Note: the PDK is modified. The flow below ran on IHP SG13G2 with a modified .lib file, in which the cells' delays, pin capacitances and power were randomly rescaled. The results are therefore not those of the original IHP SG13G2. The other PDK files (.lef, .gds, wire RC) are unchanged.

--- src/rtl/uart_rx_buffer.sv ---
// uart_rx_buffer: first-word-fall-through receive FIFO with a sticky overrun flag
//   clk_i           rising-edge clock
//   rst_i           synchronous active-low reset (pointers and overrun only)
//   char_i          character from character_recovery
//   char_valid_i    write strobe; dropped and flagged when full without a pop
//   data_o/valid_o  head of FIFO, valid while non-empty
//   ready_i         consumer accepts head when high with valid_o
//   level_o         stored character count, 0..DEPTH
//   overrun_o       sticky drop flag; overrun_clear_i clears it, a drop wins
module uart_rx_buffer #(
    parameter  int DATA_BITS = 8,
    parameter  int DEPTH     = 16,
    localparam int ADDR_BITS = $clog2(DEPTH)
) (
    input  logic                 clk_i,
    input  logic                 rst_i,
    input  logic [DATA_BITS-1:0] char_i,
    input  logic                 char_valid_i,
    output logic [DATA_BITS-1:0] data_o,
    output logic                 valid_o,
    input  logic                 ready_i,
    output logic [ADDR_BITS:0]   level_o,
    output logic                 overrun_o,
    input  logic                 overrun_clear_i
);
    logic [DATA_BITS-1:0] mem [DEPTH];
    logic [ADDR_BITS:0]   wr_ptr, rd_ptr;
    logic                 full, push, pop;
    // Extra pointer MSB tells full from empty when the low bits match
    assign full    = (wr_ptr[ADDR_BITS] != rd_ptr[ADDR_BITS]) &&
                     (wr_ptr[ADDR_BITS-1:0] == rd_ptr[ADDR_BITS-1:0]);
    assign valid_o = wr_ptr != rd_ptr;
    assign pop     = valid_o && ready_i;
    assign push    = char_valid_i && (!full || pop);
    assign level_o = wr_ptr - rd_ptr;
    assign data_o  = mem[rd_ptr[ADDR_BITS-1:0]];
    always_ff @(posedge clk_i)
        if (push)
            mem[wr_ptr[ADDR_BITS-1:0]] <= char_i;
    always_ff @(posedge clk_i) begin
        if (!rst_i) begin
            wr_ptr    <= '0;
            rd_ptr    <= '0;
            overrun_o <= 1'b0;
        end else begin
            if (push)
                wr_ptr <= wr_ptr + 1'b1;
            if (pop)
                rd_ptr <= rd_ptr + 1'b1;
            overrun_o <= (char_valid_i && full && !pop) ? 1'b1 :
                         overrun_clear_i ? 1'b0 : overrun_o;
        end
    end
endmodule

--- config.mk ---
export PLATFORM = ihp-sg13g2
export DESIGN_NAME = uart_rx_buffer
export DESIGN_NICKNAME = d
export VERILOG_FILES = /design/src/rtl/uart_rx_buffer.sv
export SDC_FILE = /design/constraint.sdc
export NUM_CORES = 1
export LEC_CHECK = 0
export ABC_AREA = 1
export BUFFER_PORTS_ARGS = -buffer_cell sg13g2_buf_4
export CORE_MARGIN = 20
export CORE_UTILIZATION = 56
export DETAILED_ROUTE_END_ITERATION = 12
export HOLD_SLACK_MARGIN = 0.12
export LIB_FILES = /design/modified/sg13g2_stdcell_typ_1p20V_25C.lib
export PLACE_DENSITY = 0.77
export SETUP_SLACK_MARGIN = 0.5
export SYNTH_ARGS = -nofsm -noshare
export SYNTH_HDL_FRONTEND = slang
export SYNTH_SLANG_ARGS = --single-unit
--- constraint.sdc ---
create_clock -name clk_i -period 0.8 [get_ports clk_i]
set_clock_uncertainty 0.05 [all_clocks]
set_input_delay 0.12 -clock clk_i [delete_from_list [all_inputs] [get_ports clk_i]]
set_output_delay 0.12 -clock clk_i [all_outputs]
set_load 0.1 [all_outputs]
--- ihp-sg13g2_excerpts/config.mk ---
# Excerpt of ihp-sg13g2/config.mk
# The design's config.mk overrides what is set with ?=.
export DONT_USE_CELLS += \
sg13g2_lgcp_1 \
sg13g2_sighold \
sg13g2_slgcp_1 \
sg13g2_dfrbp_2
export IO_PLACER_V ?= Metal2
export IO_PLACER_H ?= Metal3
export MIN_ROUTING_LAYER    ?= Metal2
export MAX_ROUTING_LAYER    ?= Metal5
--- ihp-sg13g2_excerpts/tech.lef ---
# Excerpt of ihp-sg13g2/lef/sg13g2_tech.lef
LAYER Metal2
  TYPE ROUTING ;
  DIRECTION VERTICAL ;
  PITCH 0.48 ;
  WIDTH 0.20 ;
END Metal2
LAYER Metal3
  TYPE ROUTING ;
  DIRECTION HORIZONTAL ;
  PITCH 0.42 ;
  WIDTH 0.20 ;
END Metal3
LAYER Metal4
  TYPE ROUTING ;
  DIRECTION VERTICAL ;
  PITCH 0.48 ;
  WIDTH 0.20 ;
END Metal4
LAYER Metal5
  TYPE ROUTING ;
  DIRECTION HORIZONTAL ;
  PITCH 0.42 ;
  WIDTH 0.20 ;
END Metal5
# Excerpt of ihp-sg13g2/lef/sg13g2_stdcell.lef
SITE CoreSite
  CLASS CORE ;
  SIZE 0.48 BY 3.78 ;
END CoreSite
--- ihp-sg13g2_excerpts/setRC.tcl ---
# Excerpt of ihp-sg13g2/setRC.tcl
# kohm/um and pF/um, for estimates until the routed wires are extracted.
set_layer_rc -layer Metal2 -resistance 2.53519E-03 -capacitance 1.69121E-04
set_layer_rc -layer Metal3 -resistance 1.54329E-03 -capacitance 1.82832E-04
set_layer_rc -layer Metal4 -resistance 6.31424E-04 -capacitance 1.66454E-04
set_layer_rc -layer Metal5 -resistance 6.84051E-04 -capacitance 8.57431E-05
set_wire_rc -signal -resistance 2.07259E-03 -capacitance 1.73072E-04
set_wire_rc -clock -resistance 2.48603E-03 -capacitance 1.44812E-04
--- ihp-sg13g2_excerpts/modified/cells.lib ---
/* Modified .lib (not the original IHP SG13G2 values) */
/* An excerpt, not the whole library; the values are the modified ones that the flow read. It holds,
   for a selection of cell families, the type with the most total area after synthesis of the first
   run. It also covers part of the worst setup path after synthesis of the first run. Delay tables
   are given for some arcs of that path, cut to the rows and columns near its slews and loads. Of an
   arc's conditions, only those that set its delay on the path are kept. Further tables are
   examples, with their first few index points only. Everything else is left out. */
/* /design/modified/sg13g2_stdcell_typ_1p20V_25C.lib (modified) */
library (sg13g2_stdcell_typ_1p20V_25C) {
  delay_model : table_lookup;
  capacitive_load_unit (1,pf);
  leakage_power_unit : "1pW";
  time_unit : "1ns";
  voltage_unit : "1V";
  input_threshold_pct_fall : 50;
  input_threshold_pct_rise : 50;
  nom_voltage : 1.2;
  output_threshold_pct_fall : 50;
  output_threshold_pct_rise : 50;
  slew_lower_threshold_pct_fall : 20;
  slew_lower_threshold_pct_rise : 20;
  slew_upper_threshold_pct_fall : 80;
  slew_upper_threshold_pct_rise : 80;
  power_lut_template (POWER_7x7ds1) {
    variable_1 : input_transition_time;
    variable_2 : total_output_net_capacitance;
  }
  lu_table_template (TIMING_DELAY_7x7ds1) {
    variable_1 : input_net_transition;
    variable_2 : total_output_net_capacitance;
  }
  power_lut_template (passive_POWER_7x1ds1) {
    variable_1 : input_transition_time;
  }
  cell (sg13g2_a21oi_1) {
    area : 9.072;
    cell_leakage_power : 100.74;
    pin (Y) {
      direction : "output";
      function : "!((A1*A2)+B1)";
      max_capacitance : 0.3;
      internal_power () {
        related_pin : "B1";
        rise_power (POWER_7x7ds1) {
          index_1 ("0.0186, 0.0966");
          index_2 ("0.001, 0.0234");
          values ( \
            "0.00271188, 0.00325296", \
            "0.00264, 0.00295201" \
          );
        }
      }
    }
    pin (A1) {
      direction : "input";
      capacitance : 0.00262211;
    }
    pin (A2) {
      direction : "input";
      capacitance : 0.00265306;
    }
    pin (B1) {
      direction : "input";
      capacitance : 0.00250411;
    }
  }
  cell (sg13g2_a22oi_1) {
    area : 10.8486;
    pin (Y) {
      direction : "output";
      function : "!((A1*A2)+(B1*B2))";
      max_capacitance : 0.3;
      timing () {
        related_pin : "B2";
        timing_sense : negative_unate;
        timing_type : combinational;
        when : "(A1 * !A2)";
        cell_fall (TIMING_DELAY_7x7ds1) {
          index_1 ("0.0186, 0.0966");
          index_2 ("0.001, 0.0234, 0.039");
          values ( \
            "0.0235298, 0.0873854, 0.130925", \
            "0.0406982, 0.115885, 0.159895" \
          );
        }
      }
    }
    pin (A1) {
      direction : "input";
      capacitance : 0.00270014;
    }
    pin (A2) {
      direction : "input";
      capacitance : 0.00269325;
    }
    pin (B1) {
      direction : "input";
      capacitance : 0.00264295;
    }
    pin (B2) {
      direction : "input";
      capacitance : 0.00262339;
    }
  }
  cell (sg13g2_buf_2) {
    area : 9.072;
    pin (X) {
      direction : "output";
      function : "A";
      max_capacitance : 0.6;
      timing () {
        related_pin : "A";
        timing_sense : positive_unate;
        timing_type : combinational;
        cell_rise (TIMING_DELAY_7x7ds1) {
          index_1 ("0.0186, 0.0966");
          index_2 ("0.001, 0.0468, 0.078");
          values ( \
            "0.035323, 0.0795073, 0.107079", \
            "0.0589103, 0.103775, 0.131317" \
          );
        }
      }
    }
    pin (A) {
      direction : "input";
      capacitance : 0.00290738;
    }
  }
  cell (sg13g2_buf_8) {
    area : 23.5872;
    cell_leakage_power : 436.395;
    pin (X) {
      direction : "output";
      function : "A";
      max_capacitance : 2.4;
    }
    pin (A) {
      direction : "input";
      capacitance : 0.00950802;
    }
  }
  cell (sg13g2_dfrbpq_1) {
    area : 48.9888;
    cell_leakage_power : 515.621;
    pin (Q) {
      direction : "output";
      function : "IQ";
      max_capacitance : 0.3;
      timing () {
        related_pin : "CLK";
        timing_sense : non_unate;
        timing_type : rising_edge;
        cell_fall (TIMING_DELAY_7x7ds1) {
          index_1 ("0.0186, 0.0966, 0.174");
          index_2 ("0.001, 0.0234");
          values ( \
            "0.103371, 0.140109", \
            "0.128569, 0.165392", \
            "0.145509, 0.182312" \
          );
        }
      }
    }
    pin (CLK) {
      direction : "input";
      capacitance : 0.00315744;
      internal_power () {
        rise_power (passive_POWER_7x1ds1) {
          index_1 ("0.0186, 0.0966");
          values ( \
            "0.0125934, 0.012153" \
          );
        }
      }
    }
    pin (D) {
      direction : "input";
      capacitance : 0.00161837;
    }
    pin (RESET_B) {
      direction : "input";
      capacitance : 0.00579879;
    }
    ff (IQ,IQN) {
      clear : "RESET_B'";
      clocked_on : "CLK";
      next_state : "D";
    }
  }
  cell (sg13g2_inv_1) {
    area : 5.4432;
    cell_leakage_power : 32.1316;
    pin (Y) {
      direction : "output";
      function : "!(A)";
      max_capacitance : 0.3;
      timing () {
        related_pin : "A";
        timing_sense : negative_unate;
        timing_type : combinational;
        cell_rise (TIMING_DELAY_7x7ds1) {
          index_1 ("0.0186, 0.0966, 0.174");
          index_2 ("0.001, 0.0234, 0.039");
          values ( \
            "0.0111049, 0.0458443, 0.069194", \
            "0.02151, 0.0687847, 0.0930647", \
            "0.026708, 0.0869562, 0.114068" \
          );
        }
      }
    }
    pin (A) {
      direction : "input";
      capacitance : 0.00283878;
    }
  }
  cell (sg13g2_mux2_1) {
    area : 18.144;
    cell_leakage_power : 226.632;
    pin (X) {
      direction : "output";
      function : "(!S*A0)+(S*A1)";
      max_capacitance : 0.3;
      timing () {
        related_pin : "A0";
        timing_sense : positive_unate;
        timing_type : combinational;
        cell_rise (TIMING_DELAY_7x7ds1) {
          index_1 ("0.0186, 0.0966, 0.174");
          index_2 ("0.001, 0.0234, 0.039");
          values ( \
            "0.0489904, 0.092782, 0.120308", \
            "0.0710123, 0.11501, 0.142596", \
            "0.0859981, 0.13055, 0.158224" \
          );
        }
      }
    }
    pin (A0) {
      direction : "input";
      capacitance : 0.00219663;
    }
    pin (A1) {
      direction : "input";
      capacitance : 0.00227884;
    }
    pin (S) {
      direction : "input";
      capacitance : 0.00398974;
    }
  }
  cell (sg13g2_nand4_1) {
    area : 10.8864;
    cell_leakage_power : 98.8975;
    pin (Y) {
      direction : "output";
      function : "!(A*B*C*D)";
      max_capacitance : 0.3;
      timing () {
        related_pin : "A";
        timing_sense : negative_unate;
        timing_type : combinational;
        cell_rise (TIMING_DELAY_7x7ds1) {
          index_1 ("0.0186, 0.0966");
          index_2 ("0.001, 0.0234");
          values ( \
            "0.0201683, 0.0671568", \
            "0.0388687, 0.0991585" \
          );
        }
      }
      internal_power () {
        related_pin : "D";
        rise_power (POWER_7x7ds1) {
          index_1 ("0.0186, 0.0966");
          index_2 ("0.001, 0.0234");
          values ( \
            "0.00361287, 0.00355483", \
            "0.00329988, 0.00342605" \
          );
        }
      }
    }
    pin (A) {
      direction : "input";
      capacitance : 0.00289974;
    }
    pin (B) {
      direction : "input";
      capacitance : 0.00304044;
    }
    pin (C) {
      direction : "input";
      capacitance : 0.00305936;
    }
    pin (D) {
      direction : "input";
      capacitance : 0.00302933;
    }
  }
  cell (sg13g2_nor2_1) {
    area : 7.2576;
    cell_leakage_power : 63.8511;
    pin (Y) {
      direction : "output";
      function : "!(A+B)";
      max_capacitance : 0.3;
      timing () {
        related_pin : "A";
        timing_sense : negative_unate;
        timing_type : combinational;
        cell_rise (TIMING_DELAY_7x7ds1) {
          index_1 ("0.0186, 0.0966, 0.174");
          index_2 ("0.001, 0.0234, 0.039");
          values ( \
            "0.0289441, 0.119313, 0.18126", \
            "0.0452713, 0.140788, 0.202943", \
            "0.0541429, 0.159525, 0.222474" \
          );
        }
      }
    }
    pin (A) {
      direction : "input";
      capacitance : 0.00334475;
    }
    pin (B) {
      direction : "input";
      capacitance : 0.00321097;
    }
  }
  cell (sg13g2_o21ai_1) {
    area : 9.072;
    cell_leakage_power : 68.3856;
    pin (Y) {
      direction : "output";
      function : "!((A1+A2)*B1)";
      max_capacitance : 0.3;
      timing () {
        related_pin : "B1";
        timing_sense : negative_unate;
        timing_type : combinational;
        when : "(!A1 * A2)";
        cell_fall (TIMING_DELAY_7x7ds1) {
          index_1 ("0.0186, 0.0966");
          index_2 ("0.001, 0.0234");
          values ( \
            "0.0210674, 0.0865405", \
            "0.0354099, 0.113784" \
          );
        }
      }
    }
    pin (A1) {
      direction : "input";
      capacitance : 0.0032704;
    }
    pin (A2) {
      direction : "input";
      capacitance : 0.00324038;
    }
    pin (B1) {
      direction : "input";
      capacitance : 0.00311334;
    }
  }
  cell (sg13g2_tiehi) {
    area : 7.2576;
    cell_leakage_power : 47.0335;
    pin (L_HI) {
      direction : "output";
      function : "1";
    }
  }
  cell (sg13g2_xnor2_1) {
    area : 14.5152;
    cell_leakage_power : 222.034;
    pin (Y) {
      direction : "output";
      function : "!(A^B)";
      max_capacitance : 0.3;
      timing () {
        related_pin : "A";
        timing_sense : non_unate;
        timing_type : combinational;
        cell_rise (TIMING_DELAY_7x7ds1) {
          index_1 ("0.0186, 0.0966, 0.174");
          index_2 ("0.001, 0.0234");
          values ( \
            "0.0391652, 0.134219", \
            "0.0589952, 0.15738", \
            "0.071314, 0.177384" \
          );
        }
      }
    }
    pin (A) {
      direction : "input";
      capacitance : 0.00584666;
    }
    pin (B) {
      direction : "input";
      capacitance : 0.00529184;
    }
  }
}
# results with the modified .lib
; ---- Use of the excerpt's cells after synthesis of the first run
[synth_cell_usage]
columns = cell, count, area_um2
row1 = dfrbpq_1, 143, 7005.4
row2 = nand4_1, 120, 1306.4
row3 = a21oi_1, 70, 635.0
row4 = o21ai_1, 64, 580.6
row5 = buf_8, 21, 495.3
row6 = inv_1, 53, 288.5
row7 = nor2_1, 34, 246.8
row8 = xnor2_1, 8, 116.1
row9 = mux2_1, 5, 90.7
row10 = buf_2, 8, 72.6
row11 = a22oi_1, 3, 32.5
row12 = tiehi, 1, 7.3
row13 = other types (14), 442, 3995.3
row14 = total, 972, 14872.5

; ---- Slew, load and delay along the worst setup path after synthesis of the first run
; Ideal clock, no wire load.
[synth_path_start]
path_kind = flip-flop to output port
launch_clock_arrival_ns = 0.0000
[synth_arcs]
columns = cell, pins, edge_in_out, input_transition_ns, load_cap_pF, arc_delay_ns
row1 = dfrbpq_1, CLK->Q, rise->fall, 0.0000, 0.0025, 0.0998
row2 = buf_1, A->X, fall->fall, 0.0126, 0.0248, 0.0682
row3 = inv_1, A->Y, fall->rise, 0.0529, 0.0110, 0.0336
row4 = buf_2, A->X, rise->rise, 0.0313, 0.0310, 0.0681
row5 = buf_2, A->X, rise->rise, 0.0463, 0.0314, 0.0732
row6 = o21ai_1, B1->Y, rise->fall, 0.0470, 0.0031, 0.0327
row7 = o21ai_1, A2->Y, fall->rise, 0.0275, 0.0027, 0.0509
row8 = a22oi_1, B2->Y, rise->fall, 0.0446, 0.0031, 0.0355
row9 = o21ai_1, A2->Y, fall->rise, 0.0345, 0.1000, 0.5174
[synth_capture]
arrival_time_ns = 0.9795
required_time_ns = 0.6300
setup_slack_ns = -0.3495

# results with the modified .lib
==> run_summary.xml, run 1 <==
<?xml version="1.0" encoding="UTF-8"?>
<metrics>
  <group name="critical_path">
    <metric name="critPathCapture" unit="">data_o[1]</metric>
    <metric name="critical_path.max_fanout" unit="">7</metric>
    <metric name="rr_endpoint" unit="">mem[7][3]</metric>
    <metric name="critical_path_class" unit="">register to output pin</metric>
    <metric name="worst-endpoint-required" unit="ns">0.63</metric>
    <metric name="timing.rr.start" unit="">rd_ptr[1]</metric>
    <metric name="ff2ff_setup_slack" unit="ns">-0.13</metric>
    <metric name="critPathLaunchType" unit="">register</metric>
    <metric name="timing.critical_path.to_type" unit="">output pin</metric>
    <metric name="timing.critical_path.arrival" unit="ns">0.91</metric>
    <metric name="worstRegToRegCells" unit="">12</metric>
  </group>
  <group name="timing">
    <metric name="finalHoldViolCount" unit="">20</metric>
    <metric name="period_share" unit="%">134.6</metric>
    <metric name="final-max-slew-violation-count" unit="">0</metric>
    <metric name="holdWs" unit="ns">-0.04782</metric>
    <metric name="max_slew.worst_pin.slew" unit="ns">0.1970</metric>
    <metric name="grt_setup_unrepaired" unit="">true</metric>
    <metric name="max_freq" unit="GHz">0.9285</metric>
    <metric name="final.setup.tns" unit="ns">-16.52</metric>
    <metric name="pins_over_their_fanout_limit" unit="">1</metric>
    <metric name="slew-limit-headroom" unit="%">92.14</metric>
    <metric name="finalCriticalPeriod" unit="ns">1.077</metric>
    <metric name="number_of_failing_setup_endpoints_in_the_final_timing_report" unit="">155</metric>
    <metric name="worst_slack_setup_final" unit="ns">-0.2770</metric>
  </group>
  <group name="power_and_ir_drop">
    <metric name="power_per_cell_area" unit="nW/um^2">1268</metric>
    <metric name="power.leakage" unit="nW">436.0</metric>
    <metric name="ir_worst_vdd" unit="mV">24.30</metric>
  </group>
  <group name="yosys">
    <metric name="proportion_of_synthesized_chip_area_in_sequential_cells" unit="%">47.10</metric>
    <metric name="synthesis.area_per_instance" unit="sq um">15.30</metric>
    <metric name="syn_inst_count" unit="">972</metric>
    <metric name="netlist_top_cells_area" unit="">sg13g2_dfrbpq_1 (47%), sg13g2_nand4_1 (8.8%), sg13g2_nand2_2 (8.4%)</metric>
    <metric name="yosys_warnings" unit="">1</metric>
    <metric name="synth_top_area_cell" unit="">sg13g2_dfrbpq_1</metric>
    <metric name="synth_cell_types" unit="">26</metric>
    <metric name="synth_top_area_share" unit="%">47.10</metric>
    <metric name="mappedNetlistArea" unit="sq um">14870</metric>
    <metric name="ys_ff_latch" unit="">143</metric>
  </group>
  <group name="clocking">
    <metric name="clk-insertion-delay-late" unit="ns">0.23</metric>
    <metric name="cts_root_buffer" unit="">sg13g2_buf_8</metric>
    <metric name="cts_max_path_buffers" unit="">3</metric>
    <metric name="num_cts_buffers" unit="">49</metric>
    <metric name="clk_transition_reported_paths" unit="ns">0.02</metric>
    <metric name="cts_tree" unit="">done</metric>
    <metric name="ctsHtreeMaxLevel" unit="">5</metric>
    <metric name="cts_num_sinks" unit="">143</metric>
  </group>
  <group name="finish">
    <metric name="drive_above_1_share" unit="%">38.58</metric>
    <metric name="antennaDiodeCount" unit="">0</metric>
    <metric name="fin_area" unit="sq um">20630</metric>
    <metric name="fin_nets" unit="">1322</metric>
    <metric name="layout.cells.most_common" unit="">sg13g2_nand2_2</metric>
    <metric name="flow.area_growth_from_synthesis" unit="%">38.68</metric>
    <metric name="final_cell_mix" unit="">sg13g2_nand2_2 (212), sg13g2_tiehi (143), sg13g2_dfrbpq_1 (137)</metric>
    <metric name="util_after_layout" unit="%">79.84</metric>
  </group>
  <group name="die">
    <metric name="design.core.area" unit="sq um">25830</metric>
    <metric name="die_boundary_width" unit="um">203.0</metric>
    <metric name="nWellTaps" unit="">0</metric>
    <metric name="core.rowCount" unit="">42</metric>
    <metric name="fp.dieArea" unit="sq um">41190</metric>
    <metric name="die-height" unit="um">203.0</metric>
    <metric name="initial_core_util" unit="%">57.57</metric>
    <metric name="io_pins" unit="">28</metric>
  </group>
  <group name="global_routing">
    <metric name="grt.total_usage" unit="%">11.37</metric>
    <metric name="gr-total-overflow" unit="">0</metric>
    <metric name="grt_first_pass_wirelength" unit="mm">54.30</metric>
    <metric name="number_of_global_route_vias_before_repair" unit="">7858</metric>
    <metric name="grt_max_degree" unit="">17</metric>
    <metric name="antenna_found_initial" unit="">0</metric>
  </group>
  <group name="detailed_routing">
    <metric name="wl" unit="mm">36.33</metric>
    <metric name="dr.first_iter.drc_count" unit="">906</metric>
    <metric name="drt-vias-per-instance" unit="">6.134</metric>
    <metric name="wl_per_cell" unit="um">27.48</metric>
    <metric name="drc_errors" unit="">0</metric>
    <metric name="vias" unit="">8109</metric>
    <metric name="first_pass_iters" unit="">5</metric>
    <metric name="drt.antenna.violating_nets" unit="">0</metric>
  </group>
  <group name="run">
    <metric name="cap_viol_max_count" unit="">0</metric>
  </group>
  <group name="placement">
    <metric name="post_placement_cell_area" unit="sq um">17440</metric>
    <metric name="place.port_buffers" unit="">27</metric>
    <metric name="final_weighted_congestion_in_routability_driven_placement" unit="">0.5171</metric>
    <metric name="hpwl" unit="mm">24.55</metric>
  </group>
  <group name="min_path">
    <metric name="holdCritStartpoint" unit="">rst_i</metric>
    <metric name="hold_path_class" unit="">input port to register</metric>
  </group>
  <group name="outcome">
    <metric name="failed_checks" unit="">hold timing, fanout limit, setup timing</metric>
    <metric name="run_status" unit="">finished, violations left</metric>
  </group>
</metrics>
[cells by family (layout without fill, tap and decap cells)]
| group | Yosys count | count (layout) | synth area share, % |
|---|---|---|---|
| xor+xnor | 11 | 11 | 1.074 |
| flops | 143 | 143 | 47.10 |
| compound gates | 140 | 140 | 8.685 |
| mux | 5 | 5 | 0.6100 |
| other cells | 1 | 143 | 0.04880 |
| simple gates | 513 | 513 | 31.76 |
| buf+inv | 159 | 367 | 10.72 |
[state kept, by name (all words and copies together), names as in the netlist, named ones only]
name and cells:
mem 128, rd_ptr 5, wr_ptr 5, overrun_o 1
[worst min path at each step]
| stage | cells after the start | to |
|---|---|---|
| after CTS | 3 | wr_ptr[2] |
| after floorplan | 2 | mem[15][0] |
| after detailed placement | 2 | mem[14][7] |
| after global placement | 2 | mem[14][2] |
| final | 3 | wr_ptr[0] |
| after global routing | 3 | wr_ptr[0] |
[metrics by stage]
step,cells,total power [mW],setup WS (ns)
6_report,1322,26.16,-0.2770
5_1_grt,1322,26.77,-0.3476
4_1_cts,1314,25.95,-0.2755
3_5_place_dp,1226,15.16,-0.06719
3_3_place_gp,1226,15.11,-0.06581
2_1_floorplan,1114,14.31,-0.2792
[metal layers]
layer	part of all wire (%)	global-route usage (%)	wire length, um	up-vias
Metal1	-	-	-	3927
Metal2	50	29.26	18300	3746
Metal3	41	16.89	15060	426
Metal4	7.8	0.5644	2837	10
Metal5	0.37	0.2008	136	-
[power breakdown]
| group | internal [mW] | switching, mW |
|---|---|---|
| combinational | 1.74 | 2.04 |
| sequential | 11.8 | 0.271 |
| clock | 7.40 | 2.90 |
[critical path, cell delays in order, from the launching register on]
cell and delay [ns]:
sg13g2_dfrbpq_2 0.13, sg13g2_buf_8 0.06, sg13g2_buf_4 0.07, sg13g2_buf_2 0.06
sg13g2_o21ai_1 0.04, sg13g2_a21oi_1 0.06, sg13g2_nor2_1 0.04, sg13g2_a21oi_1 0.05
sg13g2_o21ai_1 0.06, sg13g2_nand2_2 0.04, sg13g2_buf_8 0.07
[synthesized netlist by cell type]
master and count:
sg13g2_a21oi_1 70, sg13g2_inv_1 53, sg13g2_inv_2 1, sg13g2_buf_1 64
sg13g2_xnor2_1 8, sg13g2_a21oi_2 2, sg13g2_nand3_1 44, sg13g2_nor2_2 1
sg13g2_xor2_1 3, sg13g2_nor3_1 5, sg13g2_nand2b_1 19, sg13g2_buf_16 3
sg13g2_a221oi_1 1, sg13g2_a22oi_1 3, sg13g2_buf_4 9, sg13g2_nand2_1 164
sg13g2_buf_2 8, sg13g2_dfrbpq_1 143, sg13g2_nand4_1 120, sg13g2_nor2b_1 11
sg13g2_buf_8 21, sg13g2_nor2_1 34, sg13g2_o21ai_1 64, sg13g2_mux2_1 5
sg13g2_tiehi 1, sg13g2_nand2_2 115
[what timing repair did]
action | 4_1_cts | 5_1_grt
resized for setup | 171 | 65
hold endpoints to repair | 140 | 127
pin swaps | 58 | 31
setup endpoints to repair | 158 | 158
setup buffers | 24 | 8
[layout make-up]
type	count	area [sq um]
Timing Repair Buffer	249	3747
Multi-Input combinational cell	669	6848
Fill cell	936	5207
Tie cell	143	1038
Sequential cell	143	7016
Clock buffer	64	1640
Inverter	54	337.5
(Power assumes the default switching activity.)
==> run 2, diff against run 1 <==
==> constraint.sdc (replaced) <==
create_clock -name clk_i -period 0.8 [get_ports clk_i]
set_clock_uncertainty 0.05 [all_clocks]
set_input_delay 0.08 -clock clk_i [delete_from_list [all_inputs] [get_ports clk_i]]
set_output_delay 0.08 -clock clk_i [all_outputs]
set_load 0.1 [all_outputs]
# results with the modified .lib
==> run 2 against run 1 <==
  * The run still ends with hold timing, fanout limit, setup timing unresolved
  * Critical endpoint is now data_o[4]
  * Clock power is essentially flat
  * Total power grew 0.21%
  * Highest routed layer unchanged
  * Sequential power is essentially flat
==> run_summary.xml, run 2 (same netlist as run 1, synthesis figures left out) <==
<?xml version="1.0" encoding="UTF-8"?>
<metrics>
  <group name="finish">
    <metric name="util_after_layout" unit="%">80.87</metric>
    <metric name="fillerInstances" unit="">925</metric>
    <metric name="final_cell_mix" unit="">sg13g2_nand2_2 (214), sg13g2_tiehi (143), sg13g2_dfrbpq_1 (136)</metric>
    <metric name="layout.cells.most_common" unit="">sg13g2_nand2_2</metric>
    <metric name="antennaDiodeCount" unit="">0</metric>
    <metric name="largest_reg_flops" unit="">128</metric>
    <metric name="drive_above_1_share" unit="%">37.54</metric>
    <metric name="register_area" unit="sq um">7018</metric>
    <metric name="flow.area_growth_from_synthesis" unit="%">40.47</metric>
    <metric name="fin_nets" unit="">1348</metric>
    <metric name="multi_input_comb_area" unit="sq um">6828</metric>
  </group>
  <group name="global_routing">
    <metric name="antenna_found_initial" unit="">0</metric>
    <metric name="grt.total_usage" unit="%">11.39</metric>
    <metric name="grt_first_pass_wirelength" unit="mm">54.66</metric>
    <metric name="grt_max_degree" unit="">17</metric>
    <metric name="gr-total-overflow" unit="">0</metric>
    <metric name="number_of_global_route_vias_before_repair" unit="">7977</metric>
  </group>
  <group name="clocking">
    <metric name="cts_max_path_buffers" unit="">3</metric>
    <metric name="clk-insertion-delay-late" unit="ns">0.23</metric>
    <metric name="cts_num_sinks" unit="">143</metric>
    <metric name="clk_transition_reported_paths" unit="ns">0.02</metric>
    <metric name="num_cts_buffers" unit="">49</metric>
    <metric name="cts_root_buffer" unit="">sg13g2_buf_8</metric>
    <metric name="cts_tree" unit="">done</metric>
    <metric name="ctsHtreeMaxLevel" unit="">5</metric>
  </group>
  <group name="critical_path">
    <metric name="ff2ff_setup_slack" unit="ns">-0.08</metric>
    <metric name="cp_num_cells" unit="">9</metric>
    <metric name="critPathLaunchType" unit="">register</metric>
    <metric name="slowest_stage" unit="">sg13g2_dfrbpq_2</metric>
    <metric name="max_stage_delay" unit="ns">0.12</metric>
    <metric name="critPathCapture" unit="">data_o[4]</metric>
    <metric name="critical_path.cell_chain" unit="">buf_8 &gt; buf_1 &gt; buf_1 &gt; a21oi_1 &gt; o21ai_1 &gt; nor2b_1 &gt; a21oi_1 &gt; a22oi_1 &gt; buf_8</metric>
    <metric name="critical_path_class" unit="">register to output pin</metric>
    <metric name="worst-endpoint-required" unit="ns">0.67</metric>
    <metric name="timing.critical_path.to_type" unit="">output pin</metric>
    <metric name="path_delay_family" unit="">buffers and inverters</metric>
    <metric name="rr_endpoint" unit="">mem[10][5]</metric>
    <metric name="critical_path.max_fanout" unit="">7</metric>
    <metric name="timing.rr.start" unit="">rd_ptr[0]</metric>
    <metric name="critical_path_buf_inv_count" unit="">4</metric>
    <metric name="worstRegToRegCells" unit="">11</metric>
    <metric name="timing.critical_path.arrival" unit="ns">0.90</metric>
  </group>
  <group name="die">
    <metric name="die-height" unit="um">203.0</metric>
    <metric name="fp.dieArea" unit="sq um">41190</metric>
    <metric name="io_pins" unit="">28</metric>
    <metric name="initial_core_util" unit="%">57.57</metric>
    <metric name="die_boundary_width" unit="um">203.0</metric>
    <metric name="design.core.area" unit="sq um">25830</metric>
    <metric name="nWellTaps" unit="">0</metric>
    <metric name="core.rowCount" unit="">42</metric>
  </group>
  <group name="timing">
    <metric name="finalHoldViolCount" unit="">35</metric>
    <metric name="holdWs" unit="ns">-0.08152</metric>
    <metric name="max_freq" unit="GHz">0.9684</metric>
    <metric name="number_of_failing_setup_endpoints_in_the_final_timing_report" unit="">142</metric>
    <metric name="final-max-slew-violation-count" unit="">0</metric>
    <metric name="max_slew.worst_pin.slew" unit="ns">0.1516</metric>
    <metric name="period_share" unit="%">129.1</metric>
    <metric name="grt_setup_unrepaired" unit="">true</metric>
    <metric name="pins_over_their_fanout_limit" unit="">1</metric>
    <metric name="slew-limit-headroom" unit="%">93.96</metric>
    <metric name="worst_slack_setup_final" unit="ns">-0.2326</metric>
    <metric name="finalCriticalPeriod" unit="ns">1.033</metric>
  </group>
  <group name="placement">
    <metric name="final_weighted_congestion_in_routability_driven_placement" unit="">0.5199</metric>
    <metric name="place.port_buffers" unit="">27</metric>
    <metric name="preCtsSetupSlack" unit="ns">-0.06299</metric>
    <metric name="hpwl" unit="mm">25.15</metric>
  </group>
  <group name="power_and_ir_drop">
    <metric name="power.leakage" unit="nW">425.5</metric>
    <metric name="ir_worst_vdd" unit="mV">27.19</metric>
    <metric name="power_per_cell_area" unit="nW/um^2">1255</metric>
    <metric name="power" unit="mW">26.22</metric>
  </group>
  <group name="detailed_routing">
    <metric name="drc_errors" unit="">0</metric>
    <metric name="wl_per_cell" unit="um">26.86</metric>
    <metric name="first_pass_iters" unit="">4</metric>
    <metric name="dr.first_iter.drc_count" unit="">737</metric>
    <metric name="vias" unit="">8112</metric>
    <metric name="metal3_wirelength" unit="mm">15.07</metric>
    <metric name="wl" unit="mm">36.21</metric>
    <metric name="drt.antenna.violating_nets" unit="">0</metric>
    <metric name="drt-vias-per-instance" unit="">6.018</metric>
    <metric name="metal2Wirelength" unit="mm">18.67</metric>
    <metric name="route.top_layer_used" unit="">Metal5</metric>
    <metric name="route.metal4.wl" unit="mm">2.430</metric>
  </group>
  <group name="run">
    <metric name="cap_viol_max_count" unit="">0</metric>
  </group>
  <group name="min_path">
    <metric name="holdCritStartpoint" unit="">rst_i</metric>
    <metric name="hold_path_class" unit="">input port to register</metric>
  </group>
  <group name="outcome">
    <metric name="failed_checks" unit="">hold timing, fanout limit, setup timing</metric>
    <metric name="run_status" unit="">finished, violations left</metric>
  </group>
</metrics>
==> run 2: changes by cell type in the layout (fill, tap and decap cells not counted), moves of 2 or more <==
| cell | change |
|---|---|
| sg13g2_nand2_2 | +2 |
| sg13g2_nand2_1 | -2 |
| sg13g2_buf_1 | +27 |
| sg13g2_buf_2 | +3 |
| sg13g2_buf_16 | +5 |
| sg13g2_a21oi_2 | -5 |
| sg13g2_buf_4 | -4 |
| sg13g2_inv_4 | -3 |
| sg13g2_a21oi_1 | +5 |
| sg13g2_buf_8 | -5 |
| sg13g2_inv_8 | +2 |
==> run 2: layout make-up <==
class / instances / area share [%]
timing repair buffer: 275 / 19.25
clock buffer: 64 / 7.851
inverter: 54 / 1.659
tie: 143 / 4.968
multi-input combinational: 669 / 32.68
sequential: 143 / 33.59
==> run 2: repair_timing <==
action / in CTS / in global routing
resized for setup: 153 / 96
setup buffers: 26 / 9
endpoints found under the setup margin: 158 / 158
pin swaps: 48 / 51
hold endpoints to repair: 143 / 143
==> run 2: per-layer routing <==
layer / vias to the layer above / global-route usage (%)
Metal2: 3714 / 29.20
Metal5: - / 0
Metal4: 6 / 0.2130
Metal1: 3974 / -
Metal3: 418 / 17.49
==> run 2: worst register-to-register path, stage by stage, from the launching register on <==
cell             delay (ns)
sg13g2_dfrbpq_2        0.13
sg13g2_xnor2_1         0.11
sg13g2_nand2_2         0.06
sg13g2_nor2_2          0.05
sg13g2_a21oi_2         0.07
sg13g2_buf_8           0.08
sg13g2_buf_16          0.05
sg13g2_nand3_1         0.03
sg13g2_buf_2           0.06
sg13g2_buf_8           0.05
sg13g2_nand2_2         0.04
sg13g2_nand2_2         0.02
==> run 2: metrics by stage <==
step | instances | hold slack (ns) | area [sq um] | TNS, ns
6_report | 1348 | -0.08152 | 20890 | -9.090
5_1_grt | 1348 | -0.08925 | 20890 | -14.46
4_1_cts | 1339 | -0.09080 | 20270 | -6.488
3_5_place_dp | 1249 | 0.1360 | 17470 | -3.838
3_3_place_gp | 1249 | 0.1330 | 17470 | -1.194
2_1_floorplan | 1114 | 0.08661 | 16440 | -2.274
==> run 2: power breakdown <==
group | switching (mW) | internal (mW)
sequential | 0.240 | 11.8
combinational | 2.05 | 1.85
clock | 2.88 | 7.40
total | 5.17 | 21.1
==> run 2: worst min path at each step <==
stage / endpoint / cells after the start
6_report: wr_ptr[0] / 3
5_1_grt: wr_ptr[0] / 3
4_1_cts: wr_ptr[0] / 3
3_5_place_dp: mem[5][3] / 2
3_3_place_gp: mem[1][5] / 2
2_1_floorplan: wr_ptr[0] / 2
==> run 3, diff against run 2 <==
--- a/config.mk
+++ b/config.mk
@@ -7,12 +7,13 @@
 export LEC_CHECK = 0
 export ABC_AREA = 1
 export BUFFER_PORTS_ARGS = -buffer_cell sg13g2_buf_4
+export CAP_MARGIN = 20
 export CORE_MARGIN = 20
-export CORE_UTILIZATION = 56
+export CORE_UTILIZATION = 60
 export DETAILED_ROUTE_END_ITERATION = 12
 export HOLD_SLACK_MARGIN = 0.12
 export LIB_FILES = /design/modified/sg13g2_stdcell_typ_1p20V_25C.lib
-export PLACE_DENSITY = 0.77
+export PLACE_DENSITY = 0.79
 export SETUP_SLACK_MARGIN = 0.5
 export SYNTH_ARGS = -nofsm -noshare
 export SYNTH_HDL_FRONTEND = slang
==> constraint.sdc (replaced) <==
create_clock -name clk_i -period 1.07 [get_ports clk_i]
set_clock_uncertainty 0.05 [all_clocks]
set_input_delay 0.107 -clock clk_i [delete_from_list [all_inputs] [get_ports clk_i]]
set_output_delay 0.107 -clock clk_i [all_outputs]
set_load 0.1 [all_outputs]
# results with the modified .lib
==> run 3 against run 2 <==
  * Critical path depth is 1 lower
  * Final area is 2.9% higher
  * First-iteration DRC count is 56% higher
  * Routed wire length is 36% higher
  * Final cell count is 0.67% lower
  * Via count is 18% higher
  * Global-route usage is 2.1 points higher
  * The flow finishes with violations (fanout limit, setup timing)
==> run_summary.xml, run 3 (same netlist as run 1, synthesis figures left out) <==
<?xml version="1.0" encoding="UTF-8"?>
<metrics>
  <group name="detailed_routing">
    <metric name="route.metal4.wl" unit="mm">8.047</metric>
    <metric name="drc_errors" unit="">0</metric>
    <metric name="metal2Wirelength" unit="mm">22.40</metric>
    <metric name="wl" unit="mm">49.29</metric>
    <metric name="dr.first_iter.drc_count" unit="">1149</metric>
    <metric name="wl_per_cell" unit="um">36.81</metric>
    <metric name="drt-vias-per-instance" unit="">7.137</metric>
    <metric name="drt.antenna.violating_nets" unit="">0</metric>
    <metric name="vias" unit="">9556</metric>
    <metric name="metal3_wirelength" unit="mm">18.61</metric>
    <metric name="first_pass_iters" unit="">5</metric>
  </group>
  <group name="die">
    <metric name="die_boundary_width" unit="um">197.4</metric>
    <metric name="io_pins" unit="">28</metric>
    <metric name="design.core.area" unit="sq um">23730</metric>
    <metric name="nWellTaps" unit="">0</metric>
    <metric name="die-height" unit="um">197.4</metric>
    <metric name="initial_core_util" unit="%">62.67</metric>
    <metric name="core.rowCount" unit="">40</metric>
    <metric name="fp.dieArea" unit="sq um">38980</metric>
  </group>
  <group name="critical_path">
    <metric name="timing.critical_path.arrival" unit="ns">1.02</metric>
    <metric name="slowest_stage" unit="">sg13g2_dfrbpq_2</metric>
    <metric name="critical_path.max_fanout" unit="">8</metric>
    <metric name="path_delay_family" unit="">compound AO/OA/AOI/OAI gates</metric>
    <metric name="critical_path_class" unit="">register to output pin</metric>
    <metric name="worst-endpoint-required" unit="ns">0.91</metric>
    <metric name="critPathLaunchType" unit="">register</metric>
    <metric name="timing.critical_path.to_type" unit="">output pin</metric>
    <metric name="max_stage_delay" unit="ns">0.16</metric>
    <metric name="critical_path.cell_chain" unit="">inv_8 &gt; buf_2 &gt; buf_1 &gt; a21oi_1 &gt; o21ai_1 &gt; a21oi_1 &gt; a22oi_1 &gt; buf_8</metric>
    <metric name="critical_path_buf_inv_count" unit="">4</metric>
    <metric name="worst_path_most_repeated_cell" unit="">sg13g2_a21oi_1</metric>
  </group>
  <group name="min_path">
    <metric name="hold_path_class" unit="">register to register</metric>
  </group>
  <group name="placement">
    <metric name="preCtsSetupSlack" unit="ns">0.03359</metric>
    <metric name="place.port_buffers" unit="">27</metric>
    <metric name="placedCellCount" unit="">1185</metric>
    <metric name="hpwl" unit="mm">23.36</metric>
    <metric name="final_weighted_congestion_in_routability_driven_placement" unit="">0.5311</metric>
  </group>
  <group name="timing">
    <metric name="number_of_failing_setup_endpoints_in_the_final_timing_report" unit="">11</metric>
    <metric name="final-max-slew-violation-count" unit="">0</metric>
    <metric name="finalHoldViolCount" unit="">0</metric>
    <metric name="pins_over_their_fanout_limit" unit="">1</metric>
    <metric name="max_freq" unit="GHz">0.8475</metric>
    <metric name="finalCriticalPeriod" unit="ns">1.180</metric>
    <metric name="holdWs" unit="ns">0.1376</metric>
    <metric name="worst_slack_setup_final" unit="ns">-0.1099</metric>
    <metric name="final.setup.tns" unit="ns">-0.5592</metric>
    <metric name="grt_setup_unrepaired" unit="">true</metric>
    <metric name="max_slew.worst_pin.slew" unit="ns">0.2048</metric>
    <metric name="period_share" unit="%">110.3</metric>
    <metric name="slew-limit-headroom" unit="%">91.83</metric>
  </group>
  <group name="clocking">
    <metric name="clk-insertion-delay-late" unit="ns">0.23</metric>
    <metric name="cts_max_path_buffers" unit="">3</metric>
    <metric name="cts_root_buffer" unit="">sg13g2_buf_8</metric>
    <metric name="clk_transition_reported_paths" unit="ns">0.02</metric>
    <metric name="num_cts_buffers" unit="">49</metric>
    <metric name="cts_tree" unit="">done</metric>
    <metric name="cts_num_sinks" unit="">143</metric>
    <metric name="ctsHtreeMaxLevel" unit="">5</metric>
  </group>
  <group name="finish">
    <metric name="flow.area_growth_from_synthesis" unit="%">44.52</metric>
    <metric name="fin_nets" unit="">1339</metric>
    <metric name="layout.cells.most_common" unit="">sg13g2_nand2_2</metric>
    <metric name="largest_reg_flops" unit="">128</metric>
    <metric name="drive_above_1_share" unit="%">38.98</metric>
    <metric name="stdcell_count" unit="">1339</metric>
    <metric name="antennaDiodeCount" unit="">0</metric>
    <metric name="final_cell_mix" unit="">sg13g2_nand2_2 (211), sg13g2_tiehi (143), sg13g2_dfrbpq_1 (133)</metric>
  </group>
  <group name="global_routing">
    <metric name="number_of_global_route_vias_before_repair" unit="">8092</metric>
    <metric name="grt.total_usage" unit="%">13.45</metric>
    <metric name="antenna_found_initial" unit="">0</metric>
    <metric name="grt_max_degree" unit="">17</metric>
    <metric name="gr-total-overflow" unit="">0</metric>
    <metric name="grt_first_pass_wirelength" unit="mm">59.41</metric>
  </group>
  <group name="outcome">
    <metric name="run_status" unit="">finished, violations left</metric>
    <metric name="failed_checks" unit="">fanout limit, setup timing</metric>
  </group>
  <group name="power_and_ir_drop">
    <metric name="power_per_cell_area" unit="nW/um^2">936.2</metric>
    <metric name="power.leakage" unit="nW">334.2</metric>
    <metric name="power" unit="mW">20.12</metric>
    <metric name="ir_worst_vdd" unit="mV">28.80</metric>
  </group>
  <group name="run">
    <metric name="cap_viol_max_count" unit="">0</metric>
  </group>
</metrics>
==> run 3: changes by cell type in the layout (fill, tap and decap cells not counted), moves of 4 or more <==
cell and delta:
sg13g2_buf_8 -29, sg13g2_buf_16 +24, sg13g2_buf_4 +15, sg13g2_nor2_1 -4
sg13g2_dlygate4sd3_1 +12, sg13g2_buf_1 -29, sg13g2_nor2_2 +4
==> run 3: routing by layer <==
metal   vias to the layer above  track usage [%]  part of all wire (%)
Metal1                     3958                -                     -
Metal2                     4518            35.65                    45
Metal3                     1041            18.98                    38
Metal4                       39            1.252                    16
Metal5                        -                0                  0.46
==> run 3: area by class of cell <==
class	instances	area, sq um
Clock buffer	64	1640
Fill cell	521	2239
Inverter	54	326.6
Multi-Input combinational cell	669	6855
Sequential cell	143	7024
Tie cell	143	1038
Timing Repair Buffer	266	4610
==> run 3: stage by stage <==
step                      util, %  cell area (sq um)
final                       90.57              21490
after global routing        90.57              21490
after CTS                   86.46              20520
after detailed placement    68.80              16330
after global placement      68.80              16330
after floorplan                 -              16430
==> run 3: where the power goes <==
part | total (mW) | switching (mW) | internal, mW
Clock | 7.88 | 2.35 | 5.54
Combinational | 3.17 | 1.74 | 1.43
Sequential | 9.07 | 0.240 | 8.82
Total | 20.1 | 4.33 | 15.8
==> run 3: final timing paths <==
check | start | to | slack, ns | cells past startpoint
hold reg to reg | mem[1][7] | mem[1][7] | 0.14 | 2
setup / recovery | register | data_o[6] | -0.11 | 8
setup reg to reg | wr_ptr[1] | mem[0][5] | -0.02 | 15
hold / removal | mem[1][7] | mem[1][7] | 0.14 | 2
==> run 3: worst reg2reg max path, stage by stage, from the launching register on <==
cell	delay [ns]
sg13g2_dfrbpq_2	0.12
sg13g2_xnor2_1	0.09
sg13g2_buf_2	0.07
sg13g2_buf_2	0.05
sg13g2_nand2_2	0.05
sg13g2_nor2_2	0.07
sg13g2_a21oi_2	0.05
sg13g2_buf_8	0.06
sg13g2_buf_8	0.05
sg13g2_buf_16	0.04
sg13g2_buf_16	0.04
sg13g2_buf_16	0.04
sg13g2_nand3_1	0.03
sg13g2_buf_4	0.09
sg13g2_nand2_2	0.05
sg13g2_nand2_1	0.03
==> run 3: repair_timing <==
action	in CTS	in global routing
endpoints found under the hold margin	142	0
resized for setup	284	103
pin swaps	60	46
hold buffers	12	0
cloned	0	0
setup endpoints to repair	158	158
setup buffers	51	27
